--- src/rtl/alu_sequencer_if.sv ---
// rtl/alu_sequencer_if.sv - handshake bundle between issue logic, alu_sequencer and the fp8 ALU
//
// Purpose: groups the request, response, ALU-side and status signals of
// alu_sequencer so they travel as one port.
// Modports:
//   slave  - the sequencer's view (consumes requests and ALU results,
//            produces responses, ALU operands/control and status)
//   master - the environment's view (issue logic + ALU + response consumer)
// Signals:
//   req_valid/req_ready/req_op[1:0]/req_a[7:0]/req_b[7:0] - request channel
//   rsp_valid/rsp_ready/rsp_data[7:0]/rsp_err             - response channel
//   alu_a[7:0]/alu_b[7:0]/alu_ctrl[3:0]/alu_y[7:0]/alu_valid - ALU side
//   busy, stat_ops[15:0], stat_errs[7:0]                  - status

interface alu_sequencer_if;
  logic       req_valid;
  logic       req_ready;
  logic [1:0] req_op;
  logic [7:0] req_a;
  logic [7:0] req_b;

  logic [7:0] alu_a;
  logic [7:0] alu_b;
  logic [3:0] alu_ctrl;
  logic [7:0] alu_y;
  logic       alu_valid;

  logic       rsp_valid;
  logic       rsp_ready;
  logic [7:0] rsp_data;
  logic       rsp_err;

  logic        busy;
  logic [15:0] stat_ops;
  logic [7:0]  stat_errs;

  modport slave (
    input  req_valid, req_op, req_a, req_b, alu_y, alu_valid, rsp_ready,
    output req_ready, alu_a, alu_b, alu_ctrl, rsp_valid, rsp_data, rsp_err,
           busy, stat_ops, stat_errs
  );

  modport master (
    output req_valid, req_op, req_a, req_b, alu_y, alu_valid, rsp_ready,
    input  req_ready, alu_a, alu_b, alu_ctrl, rsp_valid, rsp_data, rsp_err,
           busy, stat_ops, stat_errs
  );
endinterface

--- src/rtl/alu_sequencer.sv ---
// rtl/alu_sequencer.sv - one-op-at-a-time command front-end for the fp8 (e4m3) ALU
//
// Purpose: accepts one add/mul request, drives registered operands and
// alu_ctrl into the ALU, waits for the ALU's registered valid under a
// timeout and returns the result (or an error) on the response channel.
// Ports:
//   clock  - single clock, posedge
//   reset  - synchronous, active-high
//   bus    - alu_sequencer_if.slave (request, response, ALU side, status)
// Parameters:
//   TIMEOUT - WAIT cycles allowed before the op is abandoned (2..255)
// Optional feature macro: ALU_SEQ_STATS_EN builds the stat_ops/stat_errs
// counters; without it both status ports are tied to 0.
// All outputs are registered.

module alu_sequencer #(
  parameter int unsigned TIMEOUT = 15
) (
  input logic            clock,
  input logic            reset,
  alu_sequencer_if.slave bus
);

  typedef enum logic [1:0] {
    S_IDLE = 2'd0,
    S_WAIT = 2'd1,
    S_RESP = 2'd2
  } state_e;

  localparam logic [7:0] LAST_WAIT = 8'(TIMEOUT - 1);

  state_e     state_q;
  logic [7:0] wait_cnt_q;
  logic       req_ready_q;
  logic       busy_q;
  logic [7:0] alu_a_q;
  logic [7:0] alu_b_q;
  logic [3:0] alu_ctrl_q;
  logic       rsp_valid_q;
  logic [7:0] rsp_data_q;
  logic       rsp_err_q;

  // 4'b0000 doubles as the "illegal op" marker.
  function automatic logic [3:0] op_to_ctrl(input logic [1:0] op);
    case (op)
      2'd0:    op_to_ctrl = 4'b0001;
      2'd1:    op_to_ctrl = 4'b0010;
      default: op_to_ctrl = 4'b0000;
    endcase
  endfunction

  always_ff @(posedge clock) begin
    if (reset) begin
      state_q     <= S_IDLE;
      wait_cnt_q  <= 8'd0;
      req_ready_q <= 1'b1;
      busy_q      <= 1'b0;
      alu_a_q     <= 8'd0;
      alu_b_q     <= 8'd0;
      alu_ctrl_q  <= 4'd0;
      rsp_valid_q <= 1'b0;
      rsp_data_q  <= 8'd0;
      rsp_err_q   <= 1'b0;
    end else begin
      case (state_q)
        S_IDLE: begin
          if (bus.req_valid) begin
            alu_a_q     <= bus.req_a;
            alu_b_q     <= bus.req_b;
            req_ready_q <= 1'b0;
            busy_q      <= 1'b1;
            wait_cnt_q  <= 8'd0;
            if (op_to_ctrl(bus.req_op) != 4'd0) begin
              alu_ctrl_q <= op_to_ctrl(bus.req_op);
              state_q    <= S_WAIT;
            end else begin
              // Illegal op: answer with an error without touching the ALU.
              rsp_valid_q <= 1'b1;
              rsp_err_q   <= 1'b1;
              rsp_data_q  <= 8'd0;
              state_q     <= S_RESP;
            end
          end
        end

        S_WAIT: begin
          // On the first WAIT cycle alu_valid still reflects alu_ctrl=0
          // from before the issue, so it cannot belong to this op.
          // A capture on the last allowed cycle beats the timeout.
          if ((wait_cnt_q != 8'd0) && bus.alu_valid) begin
            rsp_data_q  <= bus.alu_y;
            rsp_err_q   <= 1'b0;
            rsp_valid_q <= 1'b1;
            alu_ctrl_q  <= 4'd0;
            state_q     <= S_RESP;
          end else if (wait_cnt_q == LAST_WAIT) begin
            rsp_data_q  <= 8'd0;
            rsp_err_q   <= 1'b1;
            rsp_valid_q <= 1'b1;
            alu_ctrl_q  <= 4'd0;
            state_q     <= S_RESP;
          end else begin
            wait_cnt_q <= wait_cnt_q + 8'd1;
          end
        end

        S_RESP: begin
          // Holding alu_ctrl=0 here for at least one cycle clears the ALU's
          // valid register before the next op can be issued.
          if (bus.rsp_ready) begin
            rsp_valid_q <= 1'b0;
            req_ready_q <= 1'b1;
            busy_q      <= 1'b0;
            state_q     <= S_IDLE;
          end
        end

        default: begin
          state_q     <= S_IDLE;
          req_ready_q <= 1'b1;
          busy_q      <= 1'b0;
          alu_ctrl_q  <= 4'd0;
          rsp_valid_q <= 1'b0;
        end
      endcase
    end
  end

  assign bus.req_ready = req_ready_q;
  assign bus.busy      = busy_q;
  assign bus.alu_a     = alu_a_q;
  assign bus.alu_b     = alu_b_q;
  assign bus.alu_ctrl  = alu_ctrl_q;
  assign bus.rsp_valid = rsp_valid_q;
  assign bus.rsp_data  = rsp_data_q;
  assign bus.rsp_err   = rsp_err_q;

`ifdef ALU_SEQ_STATS_EN
  logic [15:0] stat_ops_q;
  logic [15:0] stat_ops_d;
  logic [7:0]  stat_errs_q;
  logic [7:0]  stat_errs_d;
  logic        rsp_hs;

  assign rsp_hs = rsp_valid_q & bus.rsp_ready;

  always_comb begin
    stat_ops_d  = stat_ops_q;
    stat_errs_d = stat_errs_q;
    if (rsp_hs) begin
      stat_ops_d = stat_ops_q + 16'd1;
      if (rsp_err_q && (stat_errs_q != 8'hFF)) begin
        stat_errs_d = stat_errs_q + 8'd1;
      end
    end
  end

  always_ff @(posedge clock) begin
    if (reset) begin
      stat_ops_q  <= 16'd0;
      stat_errs_q <= 8'd0;
    end else begin
      stat_ops_q  <= stat_ops_d;
      stat_errs_q <= stat_errs_d;
    end
  end

  assign bus.stat_ops  = stat_ops_q;
  assign bus.stat_errs = stat_errs_q;
`else
  assign bus.stat_ops  = 16'd0;
  assign bus.stat_errs = 8'd0;
`endif

endmodule

--- src/flat_wrapper.sv ---
// flat-port wrapper written by rule: the top's interface ports become plain ports
module alu_sequencer_flat 
#(
  parameter int unsigned TIMEOUT = 15
)
  (clock, reset, bus_req_valid, bus_req_op, bus_req_a, bus_req_b, bus_alu_y, bus_alu_valid, bus_rsp_ready, bus_req_ready, bus_alu_a, bus_alu_b, bus_alu_ctrl, bus_rsp_valid, bus_rsp_data, bus_rsp_err, bus_busy, bus_stat_ops, bus_stat_errs);
  alu_sequencer_if bus_i ();
  input logic clock;
  input logic reset;
  input wire logic [$bits(bus_i.req_valid)-1:0] bus_req_valid;
  input wire logic [$bits(bus_i.req_op)-1:0] bus_req_op;
  input wire logic [$bits(bus_i.req_a)-1:0] bus_req_a;
  input wire logic [$bits(bus_i.req_b)-1:0] bus_req_b;
  input wire logic [$bits(bus_i.alu_y)-1:0] bus_alu_y;
  input wire logic [$bits(bus_i.alu_valid)-1:0] bus_alu_valid;
  input wire logic [$bits(bus_i.rsp_ready)-1:0] bus_rsp_ready;
  output wire logic [$bits(bus_i.req_ready)-1:0] bus_req_ready;
  output wire logic [$bits(bus_i.alu_a)-1:0] bus_alu_a;
  output wire logic [$bits(bus_i.alu_b)-1:0] bus_alu_b;
  output wire logic [$bits(bus_i.alu_ctrl)-1:0] bus_alu_ctrl;
  output wire logic [$bits(bus_i.rsp_valid)-1:0] bus_rsp_valid;
  output wire logic [$bits(bus_i.rsp_data)-1:0] bus_rsp_data;
  output wire logic [$bits(bus_i.rsp_err)-1:0] bus_rsp_err;
  output wire logic [$bits(bus_i.busy)-1:0] bus_busy;
  output wire logic [$bits(bus_i.stat_ops)-1:0] bus_stat_ops;
  output wire logic [$bits(bus_i.stat_errs)-1:0] bus_stat_errs;
  assign bus_i.req_valid = bus_req_valid;
  assign bus_i.req_op = bus_req_op;
  assign bus_i.req_a = bus_req_a;
  assign bus_i.req_b = bus_req_b;
  assign bus_i.alu_y = bus_alu_y;
  assign bus_i.alu_valid = bus_alu_valid;
  assign bus_i.rsp_ready = bus_rsp_ready;
  assign bus_req_ready = bus_i.req_ready;
  assign bus_alu_a = bus_i.alu_a;
  assign bus_alu_b = bus_i.alu_b;
  assign bus_alu_ctrl = bus_i.alu_ctrl;
  assign bus_rsp_valid = bus_i.rsp_valid;
  assign bus_rsp_data = bus_i.rsp_data;
  assign bus_rsp_err = bus_i.rsp_err;
  assign bus_busy = bus_i.busy;
  assign bus_stat_ops = bus_i.stat_ops;
  assign bus_stat_errs = bus_i.stat_errs;
  alu_sequencer #(.TIMEOUT(TIMEOUT)) u_core (.clock(clock), .reset(reset), .bus(bus_i));
endmodule
--- config.mk ---
export PLATFORM = asap7
export DESIGN_NAME = alu_sequencer_flat
export DESIGN_NICKNAME = d
export VERILOG_FILES = /design/src/rtl/alu_sequencer_if.sv /design/src/rtl/alu_sequencer.sv /design/src/flat_wrapper.sv
export SDC_FILE = /design/constraint.sdc
export NUM_CORES = 1
export LEC_CHECK = 0
export BUFFER_PORTS_ARGS = -buffer_cell BUFx2_ASAP7_75t_R
export CAP_MARGIN = 20
export CORE_MARGIN = 0.75
export CORE_UTILIZATION = 50
export CORNER = BC
export CTS_CLUSTER_DIAMETER = 30
export DETAILED_ROUTE_END_ITERATION = 10
export HOLD_SLACK_MARGIN = 10.0
export PLACE_DENSITY = 0.81
export SYNTH_ARGS = -nofsm -noshare
export SYNTH_HDL_FRONTEND = slang
export SYNTH_SLANG_ARGS = --single-unit
--- constraint.sdc ---
# times in ps, capacitances in fF
create_clock -name clock -period 250 [get_ports clock]
set_input_delay 50 -clock clock [delete_from_list [all_inputs] [get_ports clock]]
set_output_delay 50 -clock clock [all_outputs]
set_load 1 [all_outputs]
### Word level (Yosys, flattened, before mapping)

Cells that the tools add are included.

| cells by class | value |
|---|---|
| add/subtract/negate cells | 1 |
| equal/unequal tests | 11 |
| muxes and demuxes | 37 |
| bitwise gates (word level) | 2 |
| reductions and logical operators | 13 |

Operators with widths:

| kind | count |
|---|---|
| 8-bit 2-to-1 mux | 7 |
| 8-bit one-hot mux with 2 select lines | 2 |
| 4-bit 2-to-1 mux | 7 |
| 4-bit AND reduction | 4 |
| 4-bit one-hot mux with 3 select lines | 1 |
| 2-bit 2-to-1 mux | 5 |
| 2-bit != test, second input constant | 5 |
| 1-bit 2-to-1 mux | 9 |
| 1-bit one-hot mux with 3 select lines | 3 |
| 8-bit by 1-bit adder with 8-bit output, second input constant | 1 |
| 8-bit by 4-bit == test with 1-bit output, second input constant | 1 |
| 8-bit nonzero test | 1 |
| 2-bit one-hot mux with 3 select lines | 1 |
| 3-bit AND reduction | 2 |
| 2-bit by 1-bit == test with 1-bit output, second input constant | 2 |
| 2-bit logical NOT | 2 |
| 2-bit one-hot mux with 2 select lines | 1 |
| 4-bit nonzero test | 1 |
| 3-bit by 1-bit != test with 1-bit output, second input constant | 1 |
| 2-bit == test, second input constant | 1 |
| 2-bit by 1-bit != test with 1-bit output, second input constant | 1 |
| 1-bit inverter | 2 |
| 1-bit one-hot mux with 2 select lines | 1 |
| 2-bit AND reduction | 1 |
| 2 further kinds | 2 |

| storage, ports and cells | value |
|---|---|
| bits in registers | 42 |
| input bits | 31 |
| output and inout bits | 56 |
| logic and storage cells | 74 |

### Logic depth before layout (Yosys ltp)

Gate-level depths: netlist (run 1).

| logic depth | value |
|---|---|
| depth after elaboration | 9 |
| depth in mapped cells | 8 |

### Worst setup path after synthesis (run 1)

OpenSTA, ideal clock, no wires.

| timing path | value |
|---|---|
| path kind | register -> register |
| from | register u_core.wait_cnt_q[0] |
| to | register u_core.wait_cnt_q[6] |
| arrival | 187.4 ps |
| data required time | 234.8 ps |
| slack | 47.4 ps |
| stages on the path, launching flop included | 8 |
| path buffers | 2 |
| period minus slack after synthesis | 202.6 ps |
| cells stage by stage | DFFHQNx1 -> BUFx6f -> AND5x2 -> AO211x2 -> AO221x1 -> BUFx3 -> OR5x1 -> AND3x2 |

| on the way | value |
|---|---|
| word-level cells in the longest chain between the ends | 4 |
| elaborated cells on any way between the ends | 10 |

RTL lines:

| item | line | source |
|---|---|---|
| start: declaration | alu_sequencer.sv:33 | `logic [7:0] wait_cnt_q;` |
| start signal: assignment | alu_sequencer.sv:103 | `wait_cnt_q <= wait_cnt_q + 8'd1;` |
| 8-bit by 1-bit adder with 8-bit output / 8-bit nonzero test (equally long branches) | alu_sequencer.sv:103, alu_sequencer.sv:90 |  |
| 8-bit 2-to-1 mux / 1-bit logical AND (equally long branches) | alu_sequencer.sv:96, alu_sequencer.sv:90 |  |
| 8-bit 2-to-1 mux / 2-bit != test (equally long branches) | -- |  |
| 8-bit one-hot mux with 2 select lines / 4-bit AND reduction (equally long branches) | -- |  |

Several ways; a longest one is shown, not always the timed one. The select of a mux whose other input is x is not followed.
A chain may end at the register's enable or synchronous reset.

### Final worst setup path (run 1)

| timing path | value |
|---|---|
| from | register u_core.wait_cnt_q[3] |
| to | register u_core.wait_cnt_q[6] |

Same word-level chain as after synthesis.

==> qor.csv, run 1 <==
metric;value;unit
status;finished, final reports clean;
grt_max_degree;29;
r2r_cells;5;
post_cts_resized;0;
yosysTopAreaCellShare;39.6;%
ant_nets;0;
min_from;bus_alu_y[7];
path_depth;5;
power.density;14700;nW/µm²
fin_crit_sh;84.7;%
setup_ws;38.4;ps
cpPeakStageDelay;64;ps
max-slew-margin-rel;77.2;%
worstHoldEndpoint;u_core.bus.rsp_data[7];
cts_buffers;5;
drt_iter0_markers;41;
cts_buffer_depth;2;
vias;2042;
gr-total-overflow;0;
clock_latency;39;ps
synth.area.top_cells;DFFHQNx1, BUFx2, OA211x2;
hold_viol_final;0;
crit_arrival;242;ps
wl_per_cell;1.38;µm
fp.dieH;9.17;µm
ys.flop_type;DFFHQNx1;
drt_pass1_iterations;3;
fin_nets;331;
crit_slowest_cell;DFFHQNx1;
r2r_slack;38;ps
fmax;4720;MHz
synth_seq_cells;40;
yosysWarningCount;1;
area_growth;16.6;%
pin_count;87;
drc_errors;0;
period_needed;212;ps
r2r-start;u_core.wait_cnt_q[3];
cts.sink_count;40;
grt_pass1_vias;1960;
worst-path-buf-inv;0;
postCtsSetupRepairBufs;0;
path_cells;AND3x1 > AOI21x1 > AO221x1 > OR5x1 > AND3x2;
synth.most_common_cell;INVx1;
finalSetupViolations;0;
start_kind;flop;
start_util;51.1;%
vias_per_cell;5.74;
async_flop_share;0;%
num_rows;28;
clock-root-buffer;BUFx2;
io_buffers;60;
drv_slew;0;
ys_top_cells_by_count;INVx1, DFFHQNx1, BUFx2;
worst_slew_pin_slew;73.0;ps
wl;493;µm
place_ws;37.8;ps
holdPathStages;2;
ys_types;27;
grt_util_all_layers;7.28;%
fin_skew;3.93;ps
clk_pin_slew;28;ps
ys_seq_area_share;39.6;%
cts_hold_buf;0;
critical_path.top_delay_family;simple AND/OR/NAND/NOR gates;
die_area;84.1;µm²
diodes;0;
dp_cells;349;
postSynthCellCount;245;
p_leak;19.2;nW
cts_tree;built;
avgSynthCellArea;0.120;µm²
drive_gt1_share;38.3;%
grt_first_pass_wirelength;815;µm
rsz0062_at_grt;no;
fin_cells;356;
gp_congestion;0.554;
worstHoldPathType;in2reg;
crit_type;reg2reg;
chipWidth;9.17;µm
yosysTopAreaCell;DFFHQNx1;
h-tree-depth;2;
cp_max_fo;10;
coreArea;57.6;µm²
crit_required;281;ps
ir_drop;3110;µV
hpwl;374;µm
netlist_area;29.4;µm²
drv_cap;0;
cp-end-kind;flop;
timing.rr.end;u_core.wait_cnt_q[6];
fin_setup_tns;0;ps
through the flow:
step           power (mW)  area [µm²]  utilization (%)  hold WS [ps]
2_1_floorplan       0.382        30.5                -          39.0
3_3_place_gp        0.403        33.8             58.7          40.4
3_5_place_dp        0.403        33.8             58.7          40.2
4_1_cts             0.509        34.3             59.6          22.5
5_1_grt             0.524        34.3             59.6          21.3
6_report            0.506        34.3             59.6          23.8
where the power goes:
part	leakage (nW)	switching, mW	internal (mW)
Clock	0.315	0.0805	0.0317
Sequential	6.49	0.0123	0.263
Combinational	12.4	0.0604	0.0575
how the worst max path moves through the flow:
stage | startpoint | to | slack [ps]
2_1_floorplan | u_core.wait_cnt_q[0] | u_core.wait_cnt_q[6] | 47
3_3_place_gp | u_core.wait_cnt_q[4] | u_core.wait_cnt_q[6] | 39
3_5_place_dp | u_core.wait_cnt_q[4] | u_core.wait_cnt_q[6] | 38
4_1_cts | u_core.wait_cnt_q[3] | u_core.wait_cnt_q[6] | 40
5_1_grt | u_core.wait_cnt_q[3] | u_core.wait_cnt_q[6] | 33
6_report | u_core.wait_cnt_q[3] | u_core.wait_cnt_q[6] | 38
layer usage:
metal	track usage [%]	wire length, µm
M3	11.9	207
M7	0	0
M6	0	0
M5	4.52	37
M4	3.98	56
M2	15.7	192
worst reg2reg max path: stages (launching register included):
cell and delay (ps):
DFFHQNx1 64, AND3x1 24, AOI21x1 25, AO221x1 44, OR5x1 26, AND3x2 20
kinds of logic (layout without fill, tap and decap cells):
| family | after synthesis | after routing | share of synthesized area (%) |
|---|---|---|---|
| buffers and inverters | 85 | 115 | 17.1 |
| AND/OR/NAND/NOR | 64 | 64 | 20.3 |
| AO/OA/AOI/OAI | 55 | 55 | 22.8 |
| flip-flops | 40 | 40 | 39.6 |
| other | 1 | 26 | 0.149 |
registers in the layout, summed over array words and instances (netlist names):
register and count:
u_core.bus.alu_a 8, u_core.state_q 2, u_core.bus.alu_ctrl 2, u_core.bus.rsp_data 8, u_core.bus.busy 1, u_core.bus.rsp_err 1
u_core.bus.alu_b 8, u_core.bus.rsp_valid 1, u_core.wait_cnt_q 8, u_core.bus.req_ready 1
layout make-up:
type | instances | area (µm²)
tap | 56 | 1.63
clock inverter | 2 | 0.146
inverter | 43 | 1.88
multi-input combinational | 119 | 12.7
sequential | 40 | 11.7
timing repair buffer | 65 | 4.81
clock buffer | 5 | 0.365
tie | 26 | 1.14
fill | 333 | 23.2
cell usage in the layout, fill, tap and decap left out, drive strengths merged, types with 7 or more instances in the layout:
cell type  count
AND3          10
TIELO         26
INV           45
DFFHQN        40
AO21           7
NAND2         21
OR3            7
AND2          12
BUF           70
AO32          10
OA211         17
No activity file was read; power rests on OpenSTA's default activity.
==> run 2: changes to the inputs <==
- clock period: 250 -> 222 ps (I/O delays scaled with it)
==> run 2 against run 1 <==
  * Design area grew 2.7%
  * Highest routed layer unchanged
  * Cell count grew 1.7%
  * Global-route usage grew 0.43 points
  * Core utilization grew 1.6 points
  * First-iteration DRC count shrank 27%
  * Combinational power grew 13%
  * Critical endpoint unchanged
  * Critical path type unchanged
  * Sequential share of layout area shrank 0.89 points
==> qor.csv, run 2 (synthesis results as in run 1) <==
metric;value;unit
status;finished, final reports clean;
vias;2123;
period_needed;201;ps
final_cell_mix;BUFx2, INVx1, DFFHQNx1, TIELOx1, NAND2x1;
cts_hold_buf;0;
grt_util_all_layers;7.71;%
gp_congestion;0.568;
hpwl;390;µm
pin_count;87;
path_cells;INVx1 > OR2x2 > AO221x1 > OR5x1 > AND3x2;
postCtsSetupRepairBufs;0;
h-tree-depth;2;
grt_pass1_vias;2088;
hold_viol_final;0;
post_cts_resized;0;
cts_buffer_depth;2;
gr-total-overflow;0;
drt_iter0_markers;30;
wl_per_cell;1.42;µm
worst_slew_pin_slew;70.5;ps
area_growth;19.7;%
crit_type;reg2reg;
num_rows;28;
drc_errors;0;
fillers;323;
cts_tree;built;
drt_pass1_iterations;3;
fin_setup_tns;0;ps
p_leak;20.4;nW
fmax;4970;MHz
cpPeakStageDelay;59;ps
crit_slowest_cell;DFFHQNx1;
drv_slew;0;
start_kind;flop;
power.density;18300;nW/µm²
final_common_cell;BUFx2;
chipWidth;9.17;µm
cp-end-kind;flop;
grt_first_pass_wirelength;864;µm
wl_m3;224;µm
drv_cap;0;
critical_path.top_delay_family;simple AND/OR/NAND/NOR gates;
crit_arrival;233;ps
rsz0062_at_grt;no;
cp_max_fo;9;
vias_per_cell;5.86;
worst-path-buf-inv;1;
finalSetupViolations;0;
cts.sink_count;40;
wl;514;µm
cts_buffers;5;
place_ws;18.2;ps
clock-root-buffer;BUFx2;
ir_drop;4850;µV
die_area;84.1;µm²
max-slew-margin-rel;78.0;%
clk_pin_slew;28;ps
diodes;0;
fin_skew;3.65;ps
fin_cells;362;
fin_crit_sh;90.5;%
wl_m4;57;µm
coreArea;57.6;µm²
wl_m2;201;µm
grt_max_degree;33;
crit_required;254;ps
fin_nets;336;
dp_cells;354;
drive_gt1_share;39.5;%
fp.dieH;9.17;µm
worstHoldPathType;in2reg;
clock_latency;39;ps
setup_ws;21.0;ps
ant_nets;0;
io_buffers;60;
start_util;51.1;%
==> run 2: metrics by stage <==
step / hold WS (ps) / power, mW / cell area (µm²) / util [%]
final: 17.8 / 0.644 / 35.2 / 61.2
after global routing: 15.0 / 0.662 / 35.2 / 61.2
after CTS: 16.8 / 0.646 / 35.2 / 61.2
after detailed placement: 40.7 / 0.455 / 34.2 / 59.5
after global placement: 40.3 / 0.454 / 34.2 / 59.5
after floorplan: 39.0 / 0.430 / 30.5 / -
==> run 2: final timing paths <==
path              slack [ps]                endpoint                from  cells after the start
setup / recovery          21    u_core.wait_cnt_q[6]   u_core.state_q[0]                      5
hold / removal            18  u_core.bus.rsp_data[7]        bus_alu_y[7]                      2
hold reg to reg           42      u_core.bus.rsp_err  u_core.bus.rsp_err                      1
setup reg to reg          21    u_core.wait_cnt_q[6]   u_core.state_q[0]                      5
==> run 2: where the power goes <==
group / internal [mW] / leakage [nW] / switching, mW
clock: 0.107 / 0.805 / 0.0922
combinational: 0.0654 / 13.1 / 0.0672
sequential: 0.297 / 6.49 / 0.0153
==> run 2: area by class of cell <==
| class | instances | area [µm²] | share of cell area (%) |
|---|---|---|---|
| Clock buffer | 8 | 0.991 | 2.81 |
| Inverter | 43 | 1.88 | 5.34 |
| Tap cell | 56 | 1.63 | 4.63 |
| Sequential cell | 40 | 11.7 | 33.1 |
| Tie cell | 26 | 1.14 | 3.23 |
| Multi-Input combinational cell | 119 | 12.7 | 36.0 |
| Timing Repair Buffer | 70 | 5.25 | 14.9 |
==> run 2: routing by layer <==
metal	track usage, %	vias up	share of wire (%)
M1	-	871	-
M2	16.2	1065	39
M3	13.5	142	44
M4	4.51	45	11
M5	3.82	0	5.8
M6	0	0	0
M7	0	-	0
==> run 3: changes to the inputs <==
- clock period: 222 -> 190 ps (I/O delays scaled with it)
==> run 3 against run 2 <==
  * Combinational power increased by 24%
  * Core utilization increased by 0.89 points
  * Routed wire length increased by 0.39%
  * Register-to-register slack got worse by 16 ps
  * Clock power decreased by 15%
  * First-iteration DRC count increased by 90%
  * Sequential power increased by 16%
  * Clock skew decreased by 0.88 ps
  * Die area unchanged
  * Non-clock buffer count increased by 9
  * Critical endpoint is now u_core.wait_cnt_q[1]
  * Highest routed layer unchanged
==> qor.csv, run 3 (synthesis results as in run 1) <==
metric;value;unit
status;finished, final reports clean;
r2r-start;u_core.wait_cnt_q[7];
fin_skew;2.76;ps
power.density;19500;nW/µm²
crit_type;reg2reg;
finalSetupViolations;0;
grt_util_all_layers;7.63;%
grtUsagem2;15.3;%
fin_setup_tns;0;ps
fin_nets;345;
grt_first_pass_wirelength;861;µm
pin_count;87;
fin_crit_sh;97.5;%
hpwl;403;µm
start_kind;flop;
drt_pass1_iterations;4;
cpPeakStageDelay;45;ps
wl;516;µm
h-tree-depth;2;
diodes;0;
worstHoldPathType;in2reg;
rsz0062_at_grt;no;
crit_path_end;u_core.wait_cnt_q[1];
start_util;51.1;%
crit_arrival;214;ps
post_cts_resized;0;
area_growth;21.4;%
timing.rr.end;u_core.wait_cnt_q[1];
multi_input_area;12.7;µm²
coreArea;57.6;µm²
grt_use_m3;14.5;%
fin_total_pwr;0.697;mW
ir_drop;4760;µV
grt.busiest_layer;M2;
clock-root-buffer;BUFx2;
drt_iter0_markers;57;
grt_pass1_vias;2158;
num_rows;28;
grt_max_degree;33;
fillers;309;
vias_per_cell;5.93;
r2r_slack;5;ps
max-slew-margin-rel;85.2;%
fmax;5400;MHz
clock_latency;39;ps
drive_gt1_share;41.3;%
fp.dieH;9.17;µm
drv_slew;0;
wl_per_cell;1.39;µm
worst_slew_pin_slew;47.4;ps
drc_errors;0;
clk_pin_slew;27;ps
gr-total-overflow;0;
die_area;84.1;µm²
cpMostUsedCell;AOI21x1;
path_cells;AND5x2 > AOI21x1 > BUFx3 > OR2x2 > OR3x1 > AOI21x1;
cp_max_fo;13;
critical_path.top_delay_family;simple AND/OR/NAND/NOR gates;
hold_viol_final;0;
cts_buffers;5;
worst-path-buf-inv;1;
crit_slowest_cell;DFFHQNx1;
final_cell_mix;BUFx2, INVx1, DFFHQNx1, TIELOx1, NAND2x1;
ant_nets;0;
path_depth;6;
r2r_cells;6;
m4_usage;3.98;%
p_leak;21.1;nW
crit_required;219;ps
cts_tree;built;
cp-end-kind;flop;
drv_cap;0;
chipWidth;9.17;µm
seq_area;11.7;µm²
vias;2199;
io_buffers;60;
setup.worst_path.start;u_core.wait_cnt_q[7];
gp_congestion;0.546;
cts.sink_count;40;
period_needed;185;ps
cts_buffer_depth;2;
final_common_cell;BUFx2;
run 3: worst reg2reg max path, stage delays in order, from the launching register on:
cell	delay, ps
DFFHQNx1	45
AND5x2	33
AOI21x1	15
BUFx3	26
OR2x2	25
OR3x1	23
AOI21x1	8
run 3: what timing repair did:
item / 4_1_cts / 5_1_grt
hold buffers: 0 / 1
endpoints found under the hold margin: 0 / 1
setup buffers: 0 / 0
run 3: stage by stage:
step,instance area (µm²),hold WS (ps),cells,util [%],setup slack [ps]
final,35.8,13.2,371,62.1,4.81
after global routing,35.8,11.7,371,62.1,0.0829
after CTS,35.7,10.9,370,62.0,5.09
after detailed placement,35.0,40.4,362,60.8,3.35
after global placement,35.0,40.4,362,60.8,8.37
after floorplan,30.5,39.0,270,-,-10.6
run 3: how the worst min path moves through the flow:
| stage | start | end | slack, ps | depth (start not counted) |
|---|---|---|---|---|
| 6_report | reset | u_core.bus.rsp_valid | 13 | 2 |
| 5_1_grt | reset | u_core.bus.rsp_valid | 12 | 2 |
| 4_1_cts | bus_alu_y[7] | u_core.bus.rsp_data[7] | 11 | 2 |
| 3_5_place_dp | u_core.bus.rsp_err | u_core.bus.rsp_err | 40 | 1 |
| 3_3_place_gp | u_core.bus.rsp_err | u_core.bus.rsp_err | 40 | 1 |
| 2_1_floorplan | u_core.bus.rsp_err | u_core.bus.rsp_err | 39 | 1 |
run 3: power breakdown:
part	internal, mW	switching [mW]	total [mW]
combinational	0.0826	0.0827	0.165
clock	0.0638	0.106	0.169
sequential	0.347	0.0152	0.362
run 3: routing by layer:
layer	part of all wire, %	wire length [µm]
M7	0	0
M6	0	0
M5	6.2	32
M4	11	58
M3	46	239
M2	36	186
run 3: final cells by class:
type	instances	area share (%)
tie cells	26	3.18
clock buffers	7	1.67
flip-flops and latches	40	32.6
inverters	43	5.26
multi-input cells	119	35.5
repair buffers	79	17.0
well taps	56	4.57
clock inverters	1	0.204
